File: src/rtl/riscv_v_pkg.sv
// Shared vector-unit definitions: vtype layout, sizing constants, LMUL
// decode and the sequencer state encoding.
package riscv_v_pkg;

  localparam int RISCV_V_VLEN             = 128;
  localparam int RISCV_V_NUM_ELEMENTS_REG = RISCV_V_VLEN / 8;
  localparam int RISCV_V_MAX_LMUL         = 8;
  localparam int RISCV_V_VL_W = $clog2(RISCV_V_NUM_ELEMENTS_REG * RISCV_V_MAX_LMUL) + 1;

  // vtype bit positions
  localparam int VTYPE_VILL      = 8;
  localparam int VTYPE_VMA       = 7;
  localparam int VTYPE_VTA       = 6;
  localparam int VTYPE_VSEW_LSB  = 3;
  localparam int VTYPE_VLMUL_LSB = 0;

  typedef struct packed {
    logic       vill;
    logic       vma;
    logic       vta;
    logic [2:0] vsew;
    logic [2:0] vlmul;
  } vtype_t;

  typedef enum logic [2:0] {
    LMUL_1    = 3'd0,
    LMUL_2    = 3'd1,
    LMUL_4    = 3'd2,
    LMUL_8    = 3'd3,
    LMUL_RSVD = 3'd4,
    LMUL_F8   = 3'd5,
    LMUL_F4   = 3'd6,
    LMUL_F2   = 3'd7
  } lmul_e;

  typedef enum logic [0:0] {
    SEQ_IDLE  = 1'b0,
    SEQ_ISSUE = 1'b1
  } seq_state_e;

  // log2 of the register group size; fractional and reserved encodings
  // occupy a single register.
  function automatic logic [1:0] lmul_log2(input logic [2:0] vlmul);
    return vlmul[2] ? 2'd0 : vlmul[1:0];
  endfunction

endpackage

File: src/rtl/riscv_v_lmul_sequencer_if.sv
// Instruction-in / micro-op-out bundle of the LMUL sequencer.
//   slave  : sequencer side (takes instructions, produces micro-ops)
//   master : issue/execute side (offers instructions, consumes micro-ops)
interface riscv_v_lmul_sequencer_if;
  localparam int VL_W = riscv_v_pkg::RISCV_V_VL_W;

  logic            in_valid;
  logic            in_ready;
  logic [8:0]      in_vtype;
  logic [VL_W-1:0] in_vl;
  logic [VL_W-1:0] in_vstart;
  logic [4:0]      in_vs1;
  logic [4:0]      in_vs2;
  logic [4:0]      in_vd;
  logic            in_is_reduct;
  logic            flush;
  logic            uop_valid;
  logic            uop_ready;
  logic [4:0]      uop_vs1;
  logic [4:0]      uop_vs2;
  logic [4:0]      uop_vd;
  logic [VL_W-1:0] uop_vl;
  logic [VL_W-1:0] uop_vstart;
  logic            uop_first;
  logic            uop_last;
  logic            done;
  logic            illegal;

  modport slave (
    input  in_valid, in_vtype, in_vl, in_vstart, in_vs1, in_vs2, in_vd,
           in_is_reduct, flush, uop_ready,
    output in_ready, uop_valid, uop_vs1, uop_vs2, uop_vd, uop_vl, uop_vstart,
           uop_first, uop_last, done, illegal
  );

  modport master (
    output in_valid, in_vtype, in_vl, in_vstart, in_vs1, in_vs2, in_vd,
           in_is_reduct, flush, uop_ready,
    input  in_ready, uop_valid, uop_vs1, uop_vs2, uop_vd, uop_vl, uop_vstart,
           uop_first, uop_last, done, illegal
  );
endinterface

File: src/rtl/riscv_v_uop_bounds.sv
// Per-register element bounds for a grouped vector access (combinational).
//   vl, vstart : instruction-wide element counts
//   epr_log2   : log2(elements per register)
//   nreg_log2  : log2(registers in the group)
//   idx        : register index within the group
//   uop_vl     : clamp(vl - idx*EPR, 0, EPR)
//   uop_vstart : clamp(vstart - idx*EPR, 0, EPR)
//   first      : vstart / EPR
//   last       : min(NREG, ceil(vl/EPR)) - 1 (0 when vl is 0)
module riscv_v_uop_bounds
  import riscv_v_pkg::*;
#(
  parameter int VL_W = RISCV_V_VL_W
) (
  input  logic [VL_W-1:0] vl,
  input  logic [VL_W-1:0] vstart,
  input  logic [2:0]      epr_log2,
  input  logic [1:0]      nreg_log2,
  input  logic [2:0]      idx,
  output logic [VL_W-1:0] uop_vl,
  output logic [VL_W-1:0] uop_vstart,
  output logic [VL_W-1:0] first,
  output logic [VL_W-1:0] last
);

  logic [VL_W-1:0] epr, base;
  logic [VL_W:0]   regs_used, nregs, span;

  function automatic logic [VL_W-1:0] clamp_rem(input logic [VL_W-1:0] x,
                                                 input logic [VL_W-1:0] b,
                                                 input logic [VL_W-1:0] e);
    if (x <= b)         return '0;
    else if (x - b > e) return e;
    else                return x - b;
  endfunction

  assign epr  = VL_W'(1) << epr_log2;
  assign base = VL_W'(idx) << epr_log2;

  assign uop_vl     = clamp_rem(vl, base, epr);
  assign uop_vstart = clamp_rem(vstart, base, epr);
  assign first      = vstart >> epr_log2;

  // one extra bit so the ceil rounding cannot overflow at vl = max
  assign regs_used = ({1'b0, vl} + {1'b0, epr} - 1'b1) >> epr_log2;
  assign nregs     = (VL_W+1)'(1) << nreg_log2;
  assign span      = (regs_used < nregs) ? regs_used : nregs;
  assign last      = (span == '0) ? '0 : VL_W'(span - 1'b1);

endmodule

File: src/rtl/riscv_v_lmul_sequencer.sv
// Breaks an LMUL-grouped vector instruction into one micro-op per register.
//   clk, rst : clock, asynchronous active-low reset
//   bus      : instruction offer (in_*), flush, micro-op stream (uop_*),
//              done / illegal completion pulses
module riscv_v_lmul_sequencer
  import riscv_v_pkg::*;
(
  input  logic                      clk,
  input  logic                      rst,
  riscv_v_lmul_sequencer_if.slave   bus
);

  localparam int VL_W = RISCV_V_VL_W;
  localparam logic [0:0] ST_IDLE  = SEQ_IDLE;
  localparam logic [0:0] ST_ISSUE = SEQ_ISSUE;

  logic [0:0]      state;
  logic [VL_W-1:0] vl_q, vstart_q;
  logic [4:0]      vs1_q, vs2_q, vd_q;
  logic            red_q;
  logic [2:0]      epr_log2_q, idx_q, first_q, last_q;
  logic            done_q, illegal_q;

  vtype_t          vt;
  logic            unused_vtype;
  logic            idle, accept, xfer;
  logic            sew_bad, lmul_rsvd, misaligned, illegal_in, empty_in;
  logic [1:0]      nreg_log2_in;
  logic [2:0]      epr_log2_in;
  logic [4:0]      grp_mask;

  logic [VL_W-1:0] b_vl, b_vstart, b_uop_vl, b_uop_vstart, b_first, b_last;
  logic [2:0]      b_epr, b_idx;

  assign vt           = vtype_t'(bus.in_vtype);
  assign unused_vtype = vt.vma ^ vt.vta;

  assign idle   = (state == ST_IDLE);
  assign accept = bus.in_valid & idle;
  assign xfer   = ~idle & bus.uop_ready;

  assign sew_bad      = vt.vsew > 3'd4;
  assign lmul_rsvd    = lmul_e'(vt.vlmul) == LMUL_RSVD;
  assign nreg_log2_in = lmul_log2(vt.vlmul);
  assign grp_mask     = 5'((5'd1 << nreg_log2_in) - 5'd1);
  // reductions read vs1 and write vd as single registers, so only vs2 is grouped
  assign misaligned   = (|(bus.in_vs2 & grp_mask)) |
                        (~bus.in_is_reduct & ((|(bus.in_vs1 & grp_mask)) |
                                              (|(bus.in_vd  & grp_mask))));
  assign illegal_in   = vt.vill | sew_bad | lmul_rsvd | misaligned;
  assign epr_log2_in  = sew_bad ? 3'd0 : 3'd4 - vt.vsew;

  // One bounds unit: while idle it sizes the offered instruction, while
  // issuing it produces the element window of the current register.
  assign b_vl     = idle ? bus.in_vl     : vl_q;
  assign b_vstart = idle ? bus.in_vstart : vstart_q;
  assign b_epr    = idle ? epr_log2_in   : epr_log2_q;
  assign b_idx    = idle ? 3'd0          : idx_q;

  riscv_v_uop_bounds #(.VL_W(VL_W)) u_bounds (
    .vl         (b_vl),
    .vstart     (b_vstart),
    .epr_log2   (b_epr),
    .nreg_log2  (nreg_log2_in),
    .idx        (b_idx),
    .uop_vl     (b_uop_vl),
    .uop_vstart (b_uop_vstart),
    .first      (b_first),
    .last       (b_last)
  );

  // first > last happens when vstart lies beyond the group (vl > VLMAX);
  // nothing would issue, so it completes like an empty instruction.
  assign empty_in = (bus.in_vl == '0) | (bus.in_vstart >= bus.in_vl) |
                    (b_first > b_last);

  always_ff @(posedge clk or negedge rst) begin
    if (!rst) begin
      state      <= ST_IDLE;
      vl_q       <= '0;
      vstart_q   <= '0;
      vs1_q      <= '0;
      vs2_q      <= '0;
      vd_q       <= '0;
      red_q      <= 1'b0;
      epr_log2_q <= '0;
      idx_q      <= '0;
      first_q    <= '0;
      last_q     <= '0;
      done_q     <= 1'b0;
      illegal_q  <= 1'b0;
    end else begin
      done_q    <= accept & ~bus.flush & ~illegal_in & empty_in;
      illegal_q <= accept & ~bus.flush & illegal_in;
      if (bus.flush) begin
        state <= ST_IDLE;
      end else if (accept & ~illegal_in & ~empty_in) begin
        state      <= ST_ISSUE;
        vl_q       <= bus.in_vl;
        vstart_q   <= bus.in_vstart;
        vs1_q      <= bus.in_vs1;
        vs2_q      <= bus.in_vs2;
        vd_q       <= bus.in_vd;
        red_q      <= bus.in_is_reduct;
        epr_log2_q <= epr_log2_in;
        idx_q      <= b_first[2:0];
        first_q    <= b_first[2:0];
        last_q     <= b_last[2:0];
      end else if (xfer) begin
        if (idx_q == last_q) state <= ST_IDLE;
        else                 idx_q <= idx_q + 3'd1;
      end
    end
  end

  // Outputs are gated by valid so an idle sequencer presents all zeros.
  assign bus.in_ready   = idle;
  assign bus.uop_valid  = ~idle;
  assign bus.uop_vs2    = idle ? '0 : vs2_q + 5'(idx_q);
  assign bus.uop_vs1    = idle ? '0 : (red_q ? vs1_q : vs1_q + 5'(idx_q));
  assign bus.uop_vd     = idle ? '0 : (red_q ? vd_q  : vd_q  + 5'(idx_q));
  assign bus.uop_vl     = idle ? '0 : b_uop_vl;
  assign bus.uop_vstart = idle ? '0 : b_uop_vstart;
  assign bus.uop_first  = ~idle & (idx_q == first_q);
  assign bus.uop_last   = ~idle & (idx_q == last_q);
  assign bus.done       = done_q | (xfer & (idx_q == last_q) & ~bus.flush);
  assign bus.illegal    = illegal_q;

endmodule
File: src/flat_wrapper.sv
// flat-port wrapper written by rule: the top's interface ports become plain ports
module riscv_v_lmul_sequencer_flat import riscv_v_pkg::*;
  (clk, rst, bus_in_valid, bus_in_vtype, bus_in_vl, bus_in_vstart, bus_in_vs1, bus_in_vs2, bus_in_vd, bus_in_is_reduct, bus_flush, bus_uop_ready, bus_in_ready, bus_uop_valid, bus_uop_vs1, bus_uop_vs2, bus_uop_vd, bus_uop_vl, bus_uop_vstart, bus_uop_first, bus_uop_last, bus_done, bus_illegal);
  riscv_v_lmul_sequencer_if bus_i ();
  input  logic clk;
  input  logic rst;
  input wire logic [$bits(bus_i.in_valid)-1:0] bus_in_valid;
  input wire logic [$bits(bus_i.in_vtype)-1:0] bus_in_vtype;
  input wire logic [$bits(bus_i.in_vl)-1:0] bus_in_vl;
  input wire logic [$bits(bus_i.in_vstart)-1:0] bus_in_vstart;
  input wire logic [$bits(bus_i.in_vs1)-1:0] bus_in_vs1;
  input wire logic [$bits(bus_i.in_vs2)-1:0] bus_in_vs2;
  input wire logic [$bits(bus_i.in_vd)-1:0] bus_in_vd;
  input wire logic [$bits(bus_i.in_is_reduct)-1:0] bus_in_is_reduct;
  input wire logic [$bits(bus_i.flush)-1:0] bus_flush;
  input wire logic [$bits(bus_i.uop_ready)-1:0] bus_uop_ready;
  output wire logic [$bits(bus_i.in_ready)-1:0] bus_in_ready;
  output wire logic [$bits(bus_i.uop_valid)-1:0] bus_uop_valid;
  output wire logic [$bits(bus_i.uop_vs1)-1:0] bus_uop_vs1;
  output wire logic [$bits(bus_i.uop_vs2)-1:0] bus_uop_vs2;
  output wire logic [$bits(bus_i.uop_vd)-1:0] bus_uop_vd;
  output wire logic [$bits(bus_i.uop_vl)-1:0] bus_uop_vl;
  output wire logic [$bits(bus_i.uop_vstart)-1:0] bus_uop_vstart;
  output wire logic [$bits(bus_i.uop_first)-1:0] bus_uop_first;
  output wire logic [$bits(bus_i.uop_last)-1:0] bus_uop_last;
  output wire logic [$bits(bus_i.done)-1:0] bus_done;
  output wire logic [$bits(bus_i.illegal)-1:0] bus_illegal;
  assign bus_i.in_valid = bus_in_valid;
  assign bus_i.in_vtype = bus_in_vtype;
  assign bus_i.in_vl = bus_in_vl;
  assign bus_i.in_vstart = bus_in_vstart;
  assign bus_i.in_vs1 = bus_in_vs1;
  assign bus_i.in_vs2 = bus_in_vs2;
  assign bus_i.in_vd = bus_in_vd;
  assign bus_i.in_is_reduct = bus_in_is_reduct;
  assign bus_i.flush = bus_flush;
  assign bus_i.uop_ready = bus_uop_ready;
  assign bus_in_ready = bus_i.in_ready;
  assign bus_uop_valid = bus_i.uop_valid;
  assign bus_uop_vs1 = bus_i.uop_vs1;
  assign bus_uop_vs2 = bus_i.uop_vs2;
  assign bus_uop_vd = bus_i.uop_vd;
  assign bus_uop_vl = bus_i.uop_vl;
  assign bus_uop_vstart = bus_i.uop_vstart;
  assign bus_uop_first = bus_i.uop_first;
  assign bus_uop_last = bus_i.uop_last;
  assign bus_done = bus_i.done;
  assign bus_illegal = bus_i.illegal;
  riscv_v_lmul_sequencer u_core (.clk(clk), .rst(rst), .bus(bus_i));
endmodule
File: config.mk
export PLATFORM = asap7
export DESIGN_NAME = riscv_v_lmul_sequencer_flat
export DESIGN_NICKNAME = d
export VERILOG_FILES = /design/src/rtl/riscv_v_pkg.sv /design/src/rtl/riscv_v_lmul_sequencer_if.sv /design/src/rtl/riscv_v_uop_bounds.sv /design/src/rtl/riscv_v_lmul_sequencer.sv /design/src/flat_wrapper.sv
export SDC_FILE = /design/constraint.sdc
export NUM_CORES = 1
export LEC_CHECK = 0
export BUFFER_PORTS_ARGS = -buffer_cell BUFx2_ASAP7_75t_R
export CORE_MARGIN = 1
export CORE_UTILIZATION = 45
export CORNER = TC
export DETAILED_ROUTE_END_ITERATION = 10
export HOLD_SLACK_MARGIN = 3.0
export PLACE_DENSITY_LB_ADDON = 0.05
export REMOVE_ABC_BUFFERS = 1
export SLEW_MARGIN = 10
export SYNTH_ARGS = -nofsm -noshare
export SYNTH_HDL_FRONTEND = slang
export SYNTH_SLANG_ARGS = --single-unit
File: constraint.sdc
# times in ps, capacitances in fF
create_clock -name clk -period 890 [get_ports clk]
set_clock_uncertainty 10 [all_clocks]
set_input_delay 89 -clock clk [delete_from_list [all_inputs] [get_ports clk]]
set_output_delay 89 -clock clk [all_outputs]
set_load 0.5 [all_outputs]
## Word level (Yosys, flattened, before mapping)

Index checks and enable logic that the tools add are counted.

- Magnitude comparators: 8
- Add/sub/neg operators: 11
- Eq/ne operators: 4
- Bitwise operators: 29
- Multiplexer cells: 26
- Shift-type cells: 6
- Reduce and logical (&&, ||, !) cells: 11

Operators with widths:

| cell | count |
|---|---|
| 8-bit two-way mux | 9 |
| 5-bit two-way mux | 5 |
| 8-bit > comparator | 3 |
| 3-bit two-way mux | 6 |
| 8-bit less-or-equal comparator | 2 |
| 8-bit subtractor | 2 |
| 5-bit by 3-bit adder with 5-bit output | 3 |
| 5-bit bitwise AND | 3 |
| 5-bit OR reduction | 3 |
| 1-bit bitwise AND | 13 |
| 8-bit by 8-bit adder with 9-bit output | 1 |
| 9-bit logical NOT | 1 |
| 9-bit less-than comparator | 1 |
| 9-bit two-way mux | 1 |
| 1-bit by 2-bit << shifter with 9-bit output, first input constant | 1 |
| 9-bit by 3-bit right shift with 9-bit output | 1 |
| 9-bit by 1-bit subtractor with 9-bit output, second input constant | 1 |
| 8-bit >= comparator | 1 |
| 8-bit logical NOT | 1 |
| 1-bit OR | 8 |
| 1-bit by 3-bit << shifter with 8-bit output, first input constant | 1 |
| 3-bit by 3-bit << shifter with 8-bit output | 1 |
| 8-bit by 3-bit right shift with 8-bit output | 1 |
| 8-bit by 1-bit subtractor with 8-bit output, second input constant | 1 |
| other kinds (15) | 25 |

- Input port bits: 46
- Output and inout port bits: 37
- Bits in registers: 47

## Longest topological paths before layout

Gate-level depths: netlist of run 1.

- Word-level depth: 17
- Depth in mapped cells: 30
- Depth with buffers taken out: 23

## By module

From an unflattened synthesis of run 1, not the netlist that was laid out.

- Cell total of the unflattened synthesis: 936
- Area total of the unflattened synthesis: 109.408 µm²

Modules (own cells, without submodules):

| module | area each (µm²) | instances | cells each |
|---|---|---|---|
| riscv_v_uop_bounds | 57.751 | 1 | 545 |
| riscv_v_lmul_sequencer | 51.657 | 1 | 391 |

## Worst setup path after synthesis of run 1

OpenSTA, ideal clock, no wires.

- Path kind: flip-flop to flip-flop
- Start point: register u_core.state
- End point: register u_core.idx_q[2]
- Data arrival time: 959.9 ps
- Required time: 852.8 ps
- Path slack: -107.1 ps
- Stages on the path, launching flop included: 29
- Cell sequence: DFFASRHQNx1 BUFx12f BUFx12f NOR2x1 AO31x2 BUFx2 BUFx2 BUFx2 AND3x1 XNOR2x2 AO21x1 FAx1 INVx1 OR4x1 AO211x2 AND3x1 OR3x1 OA211x2 AO221x1 OA211x2 BUFx6f AND3x2 OR4x2 AND2x4 AO211x2 AOI211x1 NOR3x1 AO22x1 AOI22x1

- Word-level cells in the longest chain between the ends: 15

Ends and longest elaborated chain:

| element | line | RTL |
|---|---|---|
| from (decl) | riscv_v_lmul_sequencer.sv:17 | `logic [0:0] state;` |
| from (signal assigned) | riscv_v_lmul_sequencer.sv:79 | `state <= ST_IDLE;` |
| from (signal assigned) | riscv_v_lmul_sequencer.sv:96 | `state <= ST_IDLE;` |
| from (signal assigned) | riscv_v_lmul_sequencer.sv:98 | `state <= ST_ISSUE;` |
| 3-bit two-way mux | riscv_v_lmul_sequencer.sv:57 | `assign b_epr = idle ? epr_log2_in : epr_log2_q;` |
| 1-bit by 3-bit << shifter with 8-bit output | riscv_v_uop_bounds.sv:37 | `assign epr = VL_W'(1) << epr_log2;` |
| 8-bit by 8-bit adder with 9-bit output | riscv_v_uop_bounds.sv:45 | `assign regs_used = ({1'b0, vl} + {1'b0, epr} - 1'b1) >> epr_log2;` |
| 9-bit by 1-bit subtractor with 9-bit output | riscv_v_uop_bounds.sv:45 |  |
| 9-bit by 3-bit right shift with 9-bit output | riscv_v_uop_bounds.sv:45 |  |
| 9-bit less-than comparator | riscv_v_uop_bounds.sv:47 | `assign span = (regs_used < nregs) ? regs_used : nregs;` |
| 9-bit two-way mux | riscv_v_uop_bounds.sv:47 |  |
| 8-bit by 1-bit subtractor with 8-bit output or 9-bit logical NOT (tied branches) | riscv_v_uop_bounds.sv:48 | `assign last = (span == '0) ? '0 : VL_W'(span - 1'b1);` |
| 8-bit two-way mux | riscv_v_uop_bounds.sv:48 |  |
| 8-bit > comparator | riscv_v_lmul_sequencer.sv:75 | `(b_first > b_last);` |
| 1-bit OR | riscv_v_lmul_sequencer.sv:74 | `assign empty_in = (bus.in_vl == '0) \| (bus.in_vstart >= bus.in_vl) \|` |
| 1-bit NOT | riscv_v_lmul_sequencer.sv:97 | `end else if (accept & ~illegal_in & ~empty_in) begin` |
| 1-bit bitwise AND | riscv_v_lmul_sequencer.sv:97 |  |
| 2-bit by 1-bit != test with 1-bit output (no source line) or 2-bit nonzero test (tied branches) | n/a |  |
| 3-bit AND reduction (no source line) | n/a |  |
| to (signal assigned) | riscv_v_lmul_sequencer.sv:106 | `idx_q <= b_first[2:0];` |
| to (signal assigned) | riscv_v_lmul_sequencer.sv:111 | `else idx_q <= idx_q + 3'd1;` |
| to (decl) | riscv_v_lmul_sequencer.sv:21 | `logic [2:0] epr_log2_q, idx_q, first_q, last_q;` |

Parallel ways exist; a longest one is shown, timed or not.
A chain may end at the register's enable or synchronous reset.

## Final worst setup path of run 1

- Start point: register u_core.state
- End point: output port bus_uop_vl[6]

- Word-level cells in the longest chain between the ends: 7

Ends and longest elaborated chain:

| element | line | RTL |
|---|---|---|
| 3-bit two-way mux (on tied branches) | riscv_v_lmul_sequencer.sv:58, riscv_v_lmul_sequencer.sv:57 |  |
| 3-bit by 3-bit << shifter with 8-bit output | riscv_v_uop_bounds.sv:38 | `assign base = VL_W'(idx) << epr_log2;` |
| 8-bit subtractor | riscv_v_uop_bounds.sv:33, riscv_v_uop_bounds.sv:34 |  |
| 8-bit > comparator | riscv_v_uop_bounds.sv:33 | `else if (x - b > e) return e;` |
| 8-bit two-way mux | riscv_v_uop_bounds.sv:33 |  |
| 8-bit two-way mux | riscv_v_uop_bounds.sv:32 | `if (x <= b) return '0;` |
| 8-bit two-way mux (*) | riscv_v_lmul_sequencer.sv:122 | `assign bus.uop_vl = idle ? '0 : b_uop_vl;` |
| to (decl) | flat_wrapper.sv:22 | `output wire logic [$bits(bus_i.uop_vl)-1:0] bus_uop_vl;` |

Every way passes the cells marked *; elsewhere a longest branch is shown, timed or not.

==> out/results.txt, run 1 <==
Hold Crit Class = input pin to flip-flop
VDD IR max = 0.763 mV
Cells along the critical path = BUFx6f, BUFx6f, AO21x2, BUFx3, OR3x1, OR2x2, MAJx2, FAx1, MAJx2, FAx1, AO21x1, AO21x1, OA21x2, MAJx2, MAJx2, INVx1, AO21x1, AND2x2, BUFx2
Boundary pin count = 83
Mapped Avg Cell Area = 0.121 um2
Rows = 53
Yosys top cell area share = 0.190
Root Buffer = BUFx4
RSZ-0062 raised after global routing = no
Seq cells post-synth = 47
Drt via density = 7.72
Routed M3 length = 1.22 mm
TritonCTS clock tree = built
Drt first pass iters = 4
Pwr Density = 2040 nW/um2
Final setup TNS = 0 ps
Synth unique cells = 47
Post-route ant nets = 0
Chip width = 16.4 um
CP max stage cell = DFFASRHQNx1
RePlAce Congestion = 0.603
GRT Total Usage = 0.108
CP Launch Type = flip-flop
Status = finished, final reports clean
Share of cells above drive strength 1 = 0.459
CP required = 791 ps
Num CTS Buffers = 5
Synth warn = 1
Critical Path AT = 751 ps
Vias in the first global route = 6932
Worst-path fanout max = 21
Leading area contributor after synthesis = DFFASRHQNx1
Routed vias = 7729
Crit. End Element = primary output
Fin. max-slew vios = 0
Initial Utilization = 0.456
M2 wire length = 945 um
Sequential element share of the synthesized area = 0.190
GRT overflow = 0
Crit-path max cell delay = 65 ps
Fin. Hold Viols = 0
Largest net degree at the start of global routing = 48
Die H = 16.4 um
CTS Buffer Depth = 2
Maxcap violations = 0
Asr flop ratio synth = 1.00
Starting DRC count in detailed routing = 168
Clock period minus final worst setup slack = 850 ps
Die area = 270 um2
Relative slew margins = 0.272
Area delta synth->final = 11.3%
Synth area leaders = DFFASRHQNx1 19%, OA21x2 9.0%, XNOR2x2 8.0%
HPWL after detailed placement = 1.85 mm
WS Path Type = flip-flop to primary output
Cell area after layout = 104 um2
Most frequent CP cell = MAJx2
Least-Margin Pin Slew = 233 ps
Pleak = 0.0912 uW
I/O Buffers = 80
Hold-fix buffer count after cts = 0
First-pass GRT wire length = 3.67 mm
WL per Instance = 2.41 um
DRC errors left = 0
Ant diodes = 0
Post-CTS sizing = 0
Crit share post-route = 0.955
Final #Nets = 949
Clk Latency, worst-skew pair = 62 ps
CTS clk-pin slew, worst paths = 28 ps
DRT Wirelength = 2.42 mm
Core Box Area = 206 um2
Fmax = 1.18 GHz
Sinks on Clock Net = 47
Htree depth = 2
Post-DP Area = 103 um2
# setup viols final = 0
Post-synthesis cell area = 93.7 um2
Mapped Cells = 777
Dominant synthesized flop cell = DFFASRHQNx1
Wire length on M4 = 195 um
==> final timing paths <==
kind | slack, ps | from | to | depth (start not counted)
max | 40 | u_core.state | bus_uop_vl[6] | 19
min | 33 | bus_in_valid | u_core.bus.illegal | 2
max reg2reg | 43 | u_core.state | u_core.vl_q[4] | 25
min reg2reg | 59 | u_core.vstart_q[3] | u_core.vstart_q[3] | 2
max in group asynchronous | 765 | rst | u_core.vl_q[3] | 1
min in group asynchronous | 55 | rst | u_core.vs2_q[4] | 1
==> area by class of cell <==
cell class,instances,area [um2]
well taps,106,3.09
clock buffers,7,0.758
flip-flops and latches,47,17.8
repair buffers,116,9.27
fillers,1146,101
multi-input cells,619,68.6
tie cells,47,2.06
inverters,58,2.58
clock inverters,1,0.102
==> metrics by stage <==
step	hold slack [ps]	power [uW]	worst slack, ps	util	std cells
final	33.5	213	40.3	0.507	1001
after global routing	31.1	221	14.6	0.507	1001
after CTS	32.9	213	13.5	0.506	998
after detailed placement	60.1	175	7.04	0.502	990
after global placement	60.7	174	10.2	0.502	990
after floorplan	57.8	154	-433	-	771
==> cell usage in the layout, fill, tap and decap left out, types with 31 or more instances in the layout <==
cell / count
OA21x2: 83
AO21x1: 58
BUFx3: 31
AND2x2: 41
AND3x1: 38
DFFASRHQNx1: 47
INVx1: 55
XNOR2x2: 47
BUFx2: 81
NOR2x1: 38
NAND2x1: 67
TIEHIx1: 47
==> power breakdown <==
group / internal [uW] / leakage [uW] / switching [uW]
sequential: 54.7 / 0.00887 / 4.89
combinational: 56.6 / 0.0813 / 58.1
clock: 15.8 / 0.00103 / 22.8
total: 127 / 0.0912 / 85.8
==> kinds of logic after synthesis <==
family,count (synthesis),share of synthesized area
flops,47,0.190
simple gates,278,0.271
compound gates,249,0.308
fa+ha+maj,37,0.0588
xor+xnor,55,0.0943
buf+inv,110,0.0773
other cells,1,0.000467
==> flip-flops by register name (all words and copies together) (netlist names) <==
register / cells
u_core.first_q: 3
u_core.vl_q: 8
u_core.last_q: 3
u_core.state: 1
u_core.vs2_q: 5
u_core.vd_q: 5
u_core.epr_log2_q: 3
u_core.red_q: 1
u_core.idx_q: 3
u_core.vs1_q: 5
u_core.vstart_q: 8
u_core.bus.illegal: 1
u_core.done_q: 1
==> worst max-delay path, delay by kind of cell (launching register included) <==
kind	cells	cell delay, ps
flip-flops	1	65
AND/OR/NAND/NOR	3	106
adder cells (fa/ha/maj)	6	231
AO/OA/AOI/OAI	5	138
buffers and inverters	5	139
==> cells in the mapped netlist, types with 3 or more instances <==
master	count
AO221x1	7
NOR2x1	38
AO31x2	5
FAx1	9
OA211x2	21
DFFASRHQNx1	47
AND4x1	15
BUFx3	12
OA22x2	3
AO22x1	4
BUFx2	32
AOI22x1	5
MAJx2	28
AND2x2	41
AO211x2	5
INVx2	3
AO21x1	58
OR2x2	30
AO32x1	9
OA31x2	5
NAND2x1	67
OR4x1	10
INVx1	55
AOI211x1	6
OR3x1	27
AND3x1	38
AOI21x1	14
BUFx4f	4
XOR2x2	7
XNOR2x2	47
OAI21x1	17
NOR3x1	4
OA21x2	83
==> routing by layer <==
layer  track usage  share of wire  vias up
M1               -              -     2891
M2           0.254           0.39     4347
M3           0.228           0.50      433
M4          0.0217          0.081       58
M5          0.0199          0.024        0
M6               0              0        0
M7               0              0        -
==> what timing repair did <==
action	in CTS	in global routing
hold endpoints to repair	0	0
setup buffers	0	3
setup endpoints to repair	0	41
No activity file was read; power rests on OpenSTA's default activity.
==> inputs of run 2 (changes only) <==
Settings changed: PLACE_DENSITY from default to 0.75, PLACE_DENSITY_LB_ADDON 0.05 to default.
==> out/results.txt, run 2 (synthesized netlist as in run 1, its figures left out) <==
Largest net degree at the start of global routing = 48 (unchanged)
Clock period minus final worst setup slack = 873 ps (was 850 ps)
Initial Utilization = 0.456 (unchanged)
Num CTS Buffers = 5 (unchanged)
Largest regs = u_core.vl_q (8), u_core.vstart_q (8) (unchanged)
Pleak = 0.0931 uW (was 0.0912 uW)
Fin. Hold Viols = 0 (unchanged)
Setup WS pre-CTS = 5.17 ps (was 7.04 ps)
I/O Buffers = 80 (unchanged)
Vias in the first global route = 6780 (was 6932)
Boundary pin count = 83 (unchanged)
DRC errors left = 0 (unchanged)
WS Path Type = flip-flop to flip-flop (was flip-flop to primary output)
Root Buffer = BUFx4 (unchanged)
Critical Path AT = 909 ps (was 751 ps)
GRT overflow = 0 (unchanged)
# setup viols final = 0 (unchanged)
Die H = 16.4 um (unchanged)
Final #Nets = 957 (was 949)
Cells along the critical path = BUFx10, NOR2x1, AOI21x1, AND3x2, XNOR2x2, AO21x1, FAx1, INVx1, OR4x1, AO211x2, AND3x1, OR3x1, OA211x2, AO221x1, OA211x2, AND3x2, OR4x2, AND2x4, AOI221x1, AO211x2, BUFx6f, BUFx6f, AND2x2, AO21x1 (was BUFx6f, BUFx6f, AO21x2, BUFx3, OR3x1, OR2x2, MAJx2, FAx1, MAJx2, FAx1, AO21x1, AO21x1, OA21x2, MAJx2, MAJx2, INVx1, AO21x1, AND2x2, BUFx2)
Most frequent cells in the layout = 83 x OA21x2, 81 x BUFx2, 67 x NAND2x1, 58 x AO21x1, 54 x INVx1 (was 83 x OA21x2, 81 x BUFx2, 67 x NAND2x1, 58 x AO21x1, 55 x INVx1)
First-pass GRT wire length = 3.46 mm (was 3.67 mm)
Clk Latency, worst-skew pair = 62 ps (about the same)
Die area = 270 um2 (unchanged)
Sinks on Clock Net = 47 (unchanged)
Crit. End Element = flip-flop (was primary output)
CP required = 926 ps (was 791 ps)
TritonCTS clock tree = built (unchanged)
Status = finished, final reports clean (unchanged)
Fmax = 1.15 GHz (was 1.18 GHz)
Htree depth = 2 (unchanged)
Buffers and inverters on the worst path = 4 (was 5)
Least-Margin Pin Slew = 235 ps (was 233 ps)
VDD IR max = 1.00 mV (was 0.763 mV)
Core Box Area = 206 um2 (unchanged)
CP Launch Type = flip-flop (unchanged)
Ant diodes = 0 (unchanged)
Critical path's top delay family = simple AND/OR/NAND/NOR gates (was adder cells)
Crit share post-route = 0.981 (was 0.955)
Final WS setup = 17.3 ps (was 40.3 ps)
Drt via density = 7.73 (was 7.72)
Routed vias = 7797 (was 7729)
Share of cells above drive strength 1 = 0.467 (was 0.459)
Starting DRC count in detailed routing = 227 (was 168)
Non-filler instance count after layout = 1009 (was 1001)
RePlAce Congestion = 0.596 (was 0.603)
Chip width = 16.4 um (unchanged)
Relative slew margins = 0.264 (was 0.272)
Hold Crit Class = input pin to flip-flop (unchanged)
Maxcap violations = 0 (unchanged)
Commonest non-fill, non-tap cell in the layout = OA21x2 (unchanged)
Drt first pass iters = 4 (unchanged)
GRT Total Usage = 0.0995 (was 0.108)
DP Cell Count = 989 (was 990)
Fin util = 0.512 (was 0.507)
DRT Wirelength = 2.25 mm (was 2.42 mm)
Pwr Density = 1990 nW/um2 (was 2040 nW/um2)
Crit-path max cell delay = 85 ps (was 65 ps)
M2 wire length = 823 um (was 945 um)
CTS clk-pin slew, worst paths = 31 ps (was 28 ps)
Fin. max-slew vios = 0 (unchanged)
Wire length on M4 = 254 um (was 195 um)
Area delta synth->final = 12.4% (was 11.3%)
CP max stage cell = DFFASRHQNx1 (unchanged)
WL per Instance = 2.22 um (was 2.41 um)
HPWL after detailed placement = 1.71 mm (was 1.85 mm)
Register Area = 17.8 um2 (unchanged)
Multi-input gate area = 68.6 um2 (about the same)
Post-route ant nets = 0 (unchanged)
CTS Buffer Depth = 2 (unchanged)
Routed M3 length = 1.12 mm (was 1.22 mm)
Max Used Layer = M5 (unchanged)
Rows = 53 (unchanged)
Worst-path fanout max = 24 (was 21)
FILL cells = 1101 (was 1146)
run 2: worst paths after layout:
check / cells after the start / slack, ps / endpoint / from
setup / recovery: 24 / 17 / u_core.vd_q[2] / u_core.state
min in group asynchronous: 1 / 47 / u_core.vd_q[4] / rst
hold reg to reg: 2 / 59 / u_core.vstart_q[3] / u_core.vstart_q[3]
hold / removal: 2 / 32 / u_core.bus.illegal / bus_in_valid
setup reg to reg: 24 / 17 / u_core.vd_q[2] / u_core.state
max in group asynchronous: 1 / 762 / u_core.vl_q[2] / rst
run 2: timing repair:
item	CTS	global route
gates resized for setup	0	5
setup endpoints to repair	0	45
hold buffers	0	0
setup buffers	0	11
run 2: worst reg2reg max path, stage delays in order (launching register included):
cell         delay, ps
DFFASRHQNx1         85
BUFx10              37
NOR2x1              22
AOI21x1             29
AND3x2              41
XNOR2x2             38
AO21x1              26
FAx1                27
INVx1               26
OR4x1               42
AO211x2             30
AND3x1              23
OR3x1               30
OA211x2             41
AO221x1             32
OA211x2             42
AND3x2              26
OR4x2               57
AND2x4              28
AOI221x1            28
AO211x2             41
BUFx6f              21
BUFx6f              31
AND2x2              29
AO21x1              15
run 2: layout make-up:
cell class,count,area share
tie,47,0.0195
inverter,58,0.0246
multi-input combinational,619,0.652
timing repair buffer,124,0.0961
clock buffer,5,0.00485
clock inverter,3,0.00457
sequential,47,0.169
tap,106,0.0294
run 2: per-layer routing:
metal,vias up,GRT usage
M2,4331,0.242
M4,46,0.0216
M6,0,0
M1,2905,-
M3,515,0.202
M5,0,0.0182
M7,-,0
run 2: per-stage QoR:
stage               hold slack (ps)  setup TNS, ps  power [uW]  instance area (um2)
finish                         31.8              0         210                  105
global route                   30.4          -4.38         217                  105
CTS                            31.3              0         208                  104
detailed placement             60.7              0         173                  103
global placement               60.6              0         173                  103
floorplan                      57.8         -18266         154                 91.1
run 2: power breakdown:
group	leakage [uW]	switching, uW	internal, uW	total [uW]
clock	0.000918	23.7	12.1	35.8
combinational	0.0833	57.1	56.9	114
sequential	0.00887	5.06	54.7	59.7
total	0.0931	85.9	124	210
==> inputs of run 3 (changes only) <==
Settings changed: MAX_ROUTING_LAYER from default to M5, SLEW_MARGIN 10 to 30.
==> out/results.txt, run 3 (synthesized netlist as in run 1, its figures left out) <==
# setup viols final = 0 (unchanged)
CP Launch Type = flip-flop (unchanged)
Num CTS Buffers = 5 (unchanged)
Largest regs = u_core.vl_q (8), u_core.vstart_q (8) (unchanged)
Area delta synth->final = 12.2% (was 12.4%)
Commonest non-fill, non-tap cell in the layout = OA21x2 (unchanged)
Clock period minus final worst setup slack = 864 ps (was 873 ps)
Final #Nets = 956 (was 957)
Part of the power in the clock network = 0.177 (was 0.171)
Relative slew margins = 0.613 (was 0.264)
Non-filler instance count after layout = 1007 (was 1009)
Fin. Hold Viols = 0 (unchanged)
DRT Wirelength = 2.23 mm (was 2.25 mm)
Drt first pass iters = 5 (was 4)
Post-route ant nets = 0 (unchanged)
Core Box Area = 206 um2 (unchanged)
DP Cell Count = 989 (unchanged)
Largest net degree at the start of global routing = 48 (unchanged)
Post-DP Area = 103 um2 (unchanged)
Final WS setup = 26.4 ps (was 17.3 ps)
Boundary pin count = 83 (unchanged)
Starting DRC count in detailed routing = 156 (was 227)
Vias in the first global route = 6668 (was 6780)
Crit. End Element = flip-flop (unchanged)
WL per Instance = 2.21 um (was 2.22 um)
Rows = 53 (unchanged)
Internal cell power = 127 uW (was 124 uW)
GRT Total Usage = 0.129 (was 0.0995)
Total chip power = 211 uW (was 210 uW)
I/O Buffers = 80 (unchanged)
CTS Buffer Depth = 2 (unchanged)
Pleak = 0.0928 uW (was 0.0931 uW)
Die H = 16.4 um (unchanged)
Status = finished, final reports clean (unchanged)
Hold-fix buffer count after cts = 0 (unchanged)
CTS clk-pin slew, worst paths = 29 ps (was 31 ps)
Htree depth = 2 (unchanged)
Cell area after layout = 105 um2 (about the same)
Pwr Density = 2010 nW/um2 (was 1990 nW/um2)
Fin. max-slew vios = 0 (unchanged)
Maxcap violations = 0 (unchanged)
Power share of the sequential group = 0.282 (was 0.285)
Switching part of the total = 0.398 (was 0.410)
Least-Margin Pin Slew = 124 ps (was 235 ps)
RePlAce Congestion = 0.645 (was 0.596)
Setup WS pre-CTS = 1.85 ps (was 5.17 ps)
Most frequent cells in the layout = 83 x OA21x2, 80 x BUFx2, 67 x NAND2x1, 58 x AO21x1, 55 x INVx1 (was 83 x OA21x2, 81 x BUFx2, 67 x NAND2x1, 58 x AO21x1, 54 x INVx1)
Worst-path fanout max = 8 (was 24)
Hold Crit Class = input pin to asynchronous set/reset pin (was input pin to flip-flop)
Fin util = 0.511 (was 0.512)
First-pass GRT wire length = 3.43 mm (was 3.46 mm)
TritonCTS clock tree = built (unchanged)
Crit share post-route = 0.970 (was 0.981)
Share of cells above drive strength 1 = 0.465 (was 0.467)
HPWL after detailed placement = 1.72 mm (was 1.71 mm)
WS Path Type = flip-flop to flip-flop (unchanged)
Critical Path AT = 907 ps (was 909 ps)
Clk Latency, worst-skew pair = 60 ps (was 62 ps)
GRT overflow = 0 (unchanged)
Die area = 270 um2 (unchanged)
Fmax = 1.16 GHz (was 1.15 GHz)
Drt via density = 7.64 (was 7.73)
Combinational share of power = 0.540 (was 0.544)
Sinks on Clock Net = 47 (unchanged)
DRC errors left = 0 (unchanged)
Routed vias = 7691 (was 7797)
Root Buffer = BUFx4 (unchanged)
CP required = 934 ps (was 926 ps)
Ant diodes = 0 (unchanged)
Chip width = 16.4 um (unchanged)
VDD IR max = 0.784 mV (was 1.00 mV)
Sw Pwr = 84.0 uW (was 85.9 uW)
Initial Utilization = 0.456 (unchanged)
## run 3: worst paths after layout
path / startpoint / slack (ps) / end / depth (start not counted)
setup reg to reg: u_core.state / 26 / u_core.idx_q[2] / 25
max in group asynchronous: rst / 784 / u_core.vl_q[2] / 2
hold / removal: rst / 19 / u_core.vd_q[4] / 1
min in group clk: bus_in_valid / 35 / u_core.bus.illegal / 2
setup / recovery: u_core.state / 26 / u_core.idx_q[2] / 25
hold reg to reg: u_core.vstart_q[3] / 59 / u_core.vstart_q[3] / 2
## run 3: routing by layer
layer  routed length (um)  part of all wire  global-route usage
M3                   1090              0.49               0.199
M2                    844              0.38               0.242
M4                    247              0.11              0.0235
M5                     41             0.018              0.0162
M6                      0                 0                   -
M7                      0                 0                   -
## run 3: repair_timing
item / in CTS / in global routing
pin swaps: 0 / 2
endpoints found under the setup margin: 1 / 44
setup buffers: 0 / 8
cloned: 0 / 1
gates resized for setup: 1 / 3
## run 3: layout make-up
cell class | count | area [um2]
fill | 1091 | 100
multi-input combinational | 619 | 68.6
sequential | 47 | 17.8
timing repair buffer | 123 | 10.1
tap | 106 | 3.09
inverter | 58 | 2.58
tie | 47 | 2.06
clock buffer | 6 | 0.714
clock inverter | 1 | 0.102
## run 3: through the flow
step / hold slack [ps] / setup TNS (ps)
2_1_floorplan: 57.8 / -18266
3_3_place_gp: 60.6 / 0
3_5_place_dp: 60.7 / 0
4_1_cts: 34.2 / 0
5_1_grt: 17.1 / -1.67
6_report: 18.9 / 0
## run 3: worst max-delay path, stage by stage (launching register included)
cell and delay (ps):
DFFASRHQNx1 80, BUFx10 35, NOR2x1 21, AOI21x1 29, AND3x2 41, XNOR2x2 37
AO21x1 25, FAx1 27, INVx1 27, AND3x1 21, OA211x2 31, OR4x1 48
OAI21x1 16, INVx1 10, OA211x2 38, AO221x1 32, OA211x2 41, AND3x2 26
OR4x2 57, AND2x4 28, AOI221x1 26, AO211x2 52, OAI21x1 38, BUFx3 31
OAI21x1 9, AOI22x1 13
## run 3: power groups by stage
| stage | clock (uW) | combinational, uW | sequential, uW |
|---|---|---|---|
| 4_1_cts | 37.7 | 112 | 59.8 |
| 6_report | 37.5 | 114 | 59.7 |
| 3_3_place_gp | 0 | 111 | 61.4 |
| 5_1_grt | 39.6 | 119 | 60.0 |
| 3_5_place_dp | 0 | 112 | 61.5 |
| 2_1_floorplan | 0 | 92.1 | 62.1 |
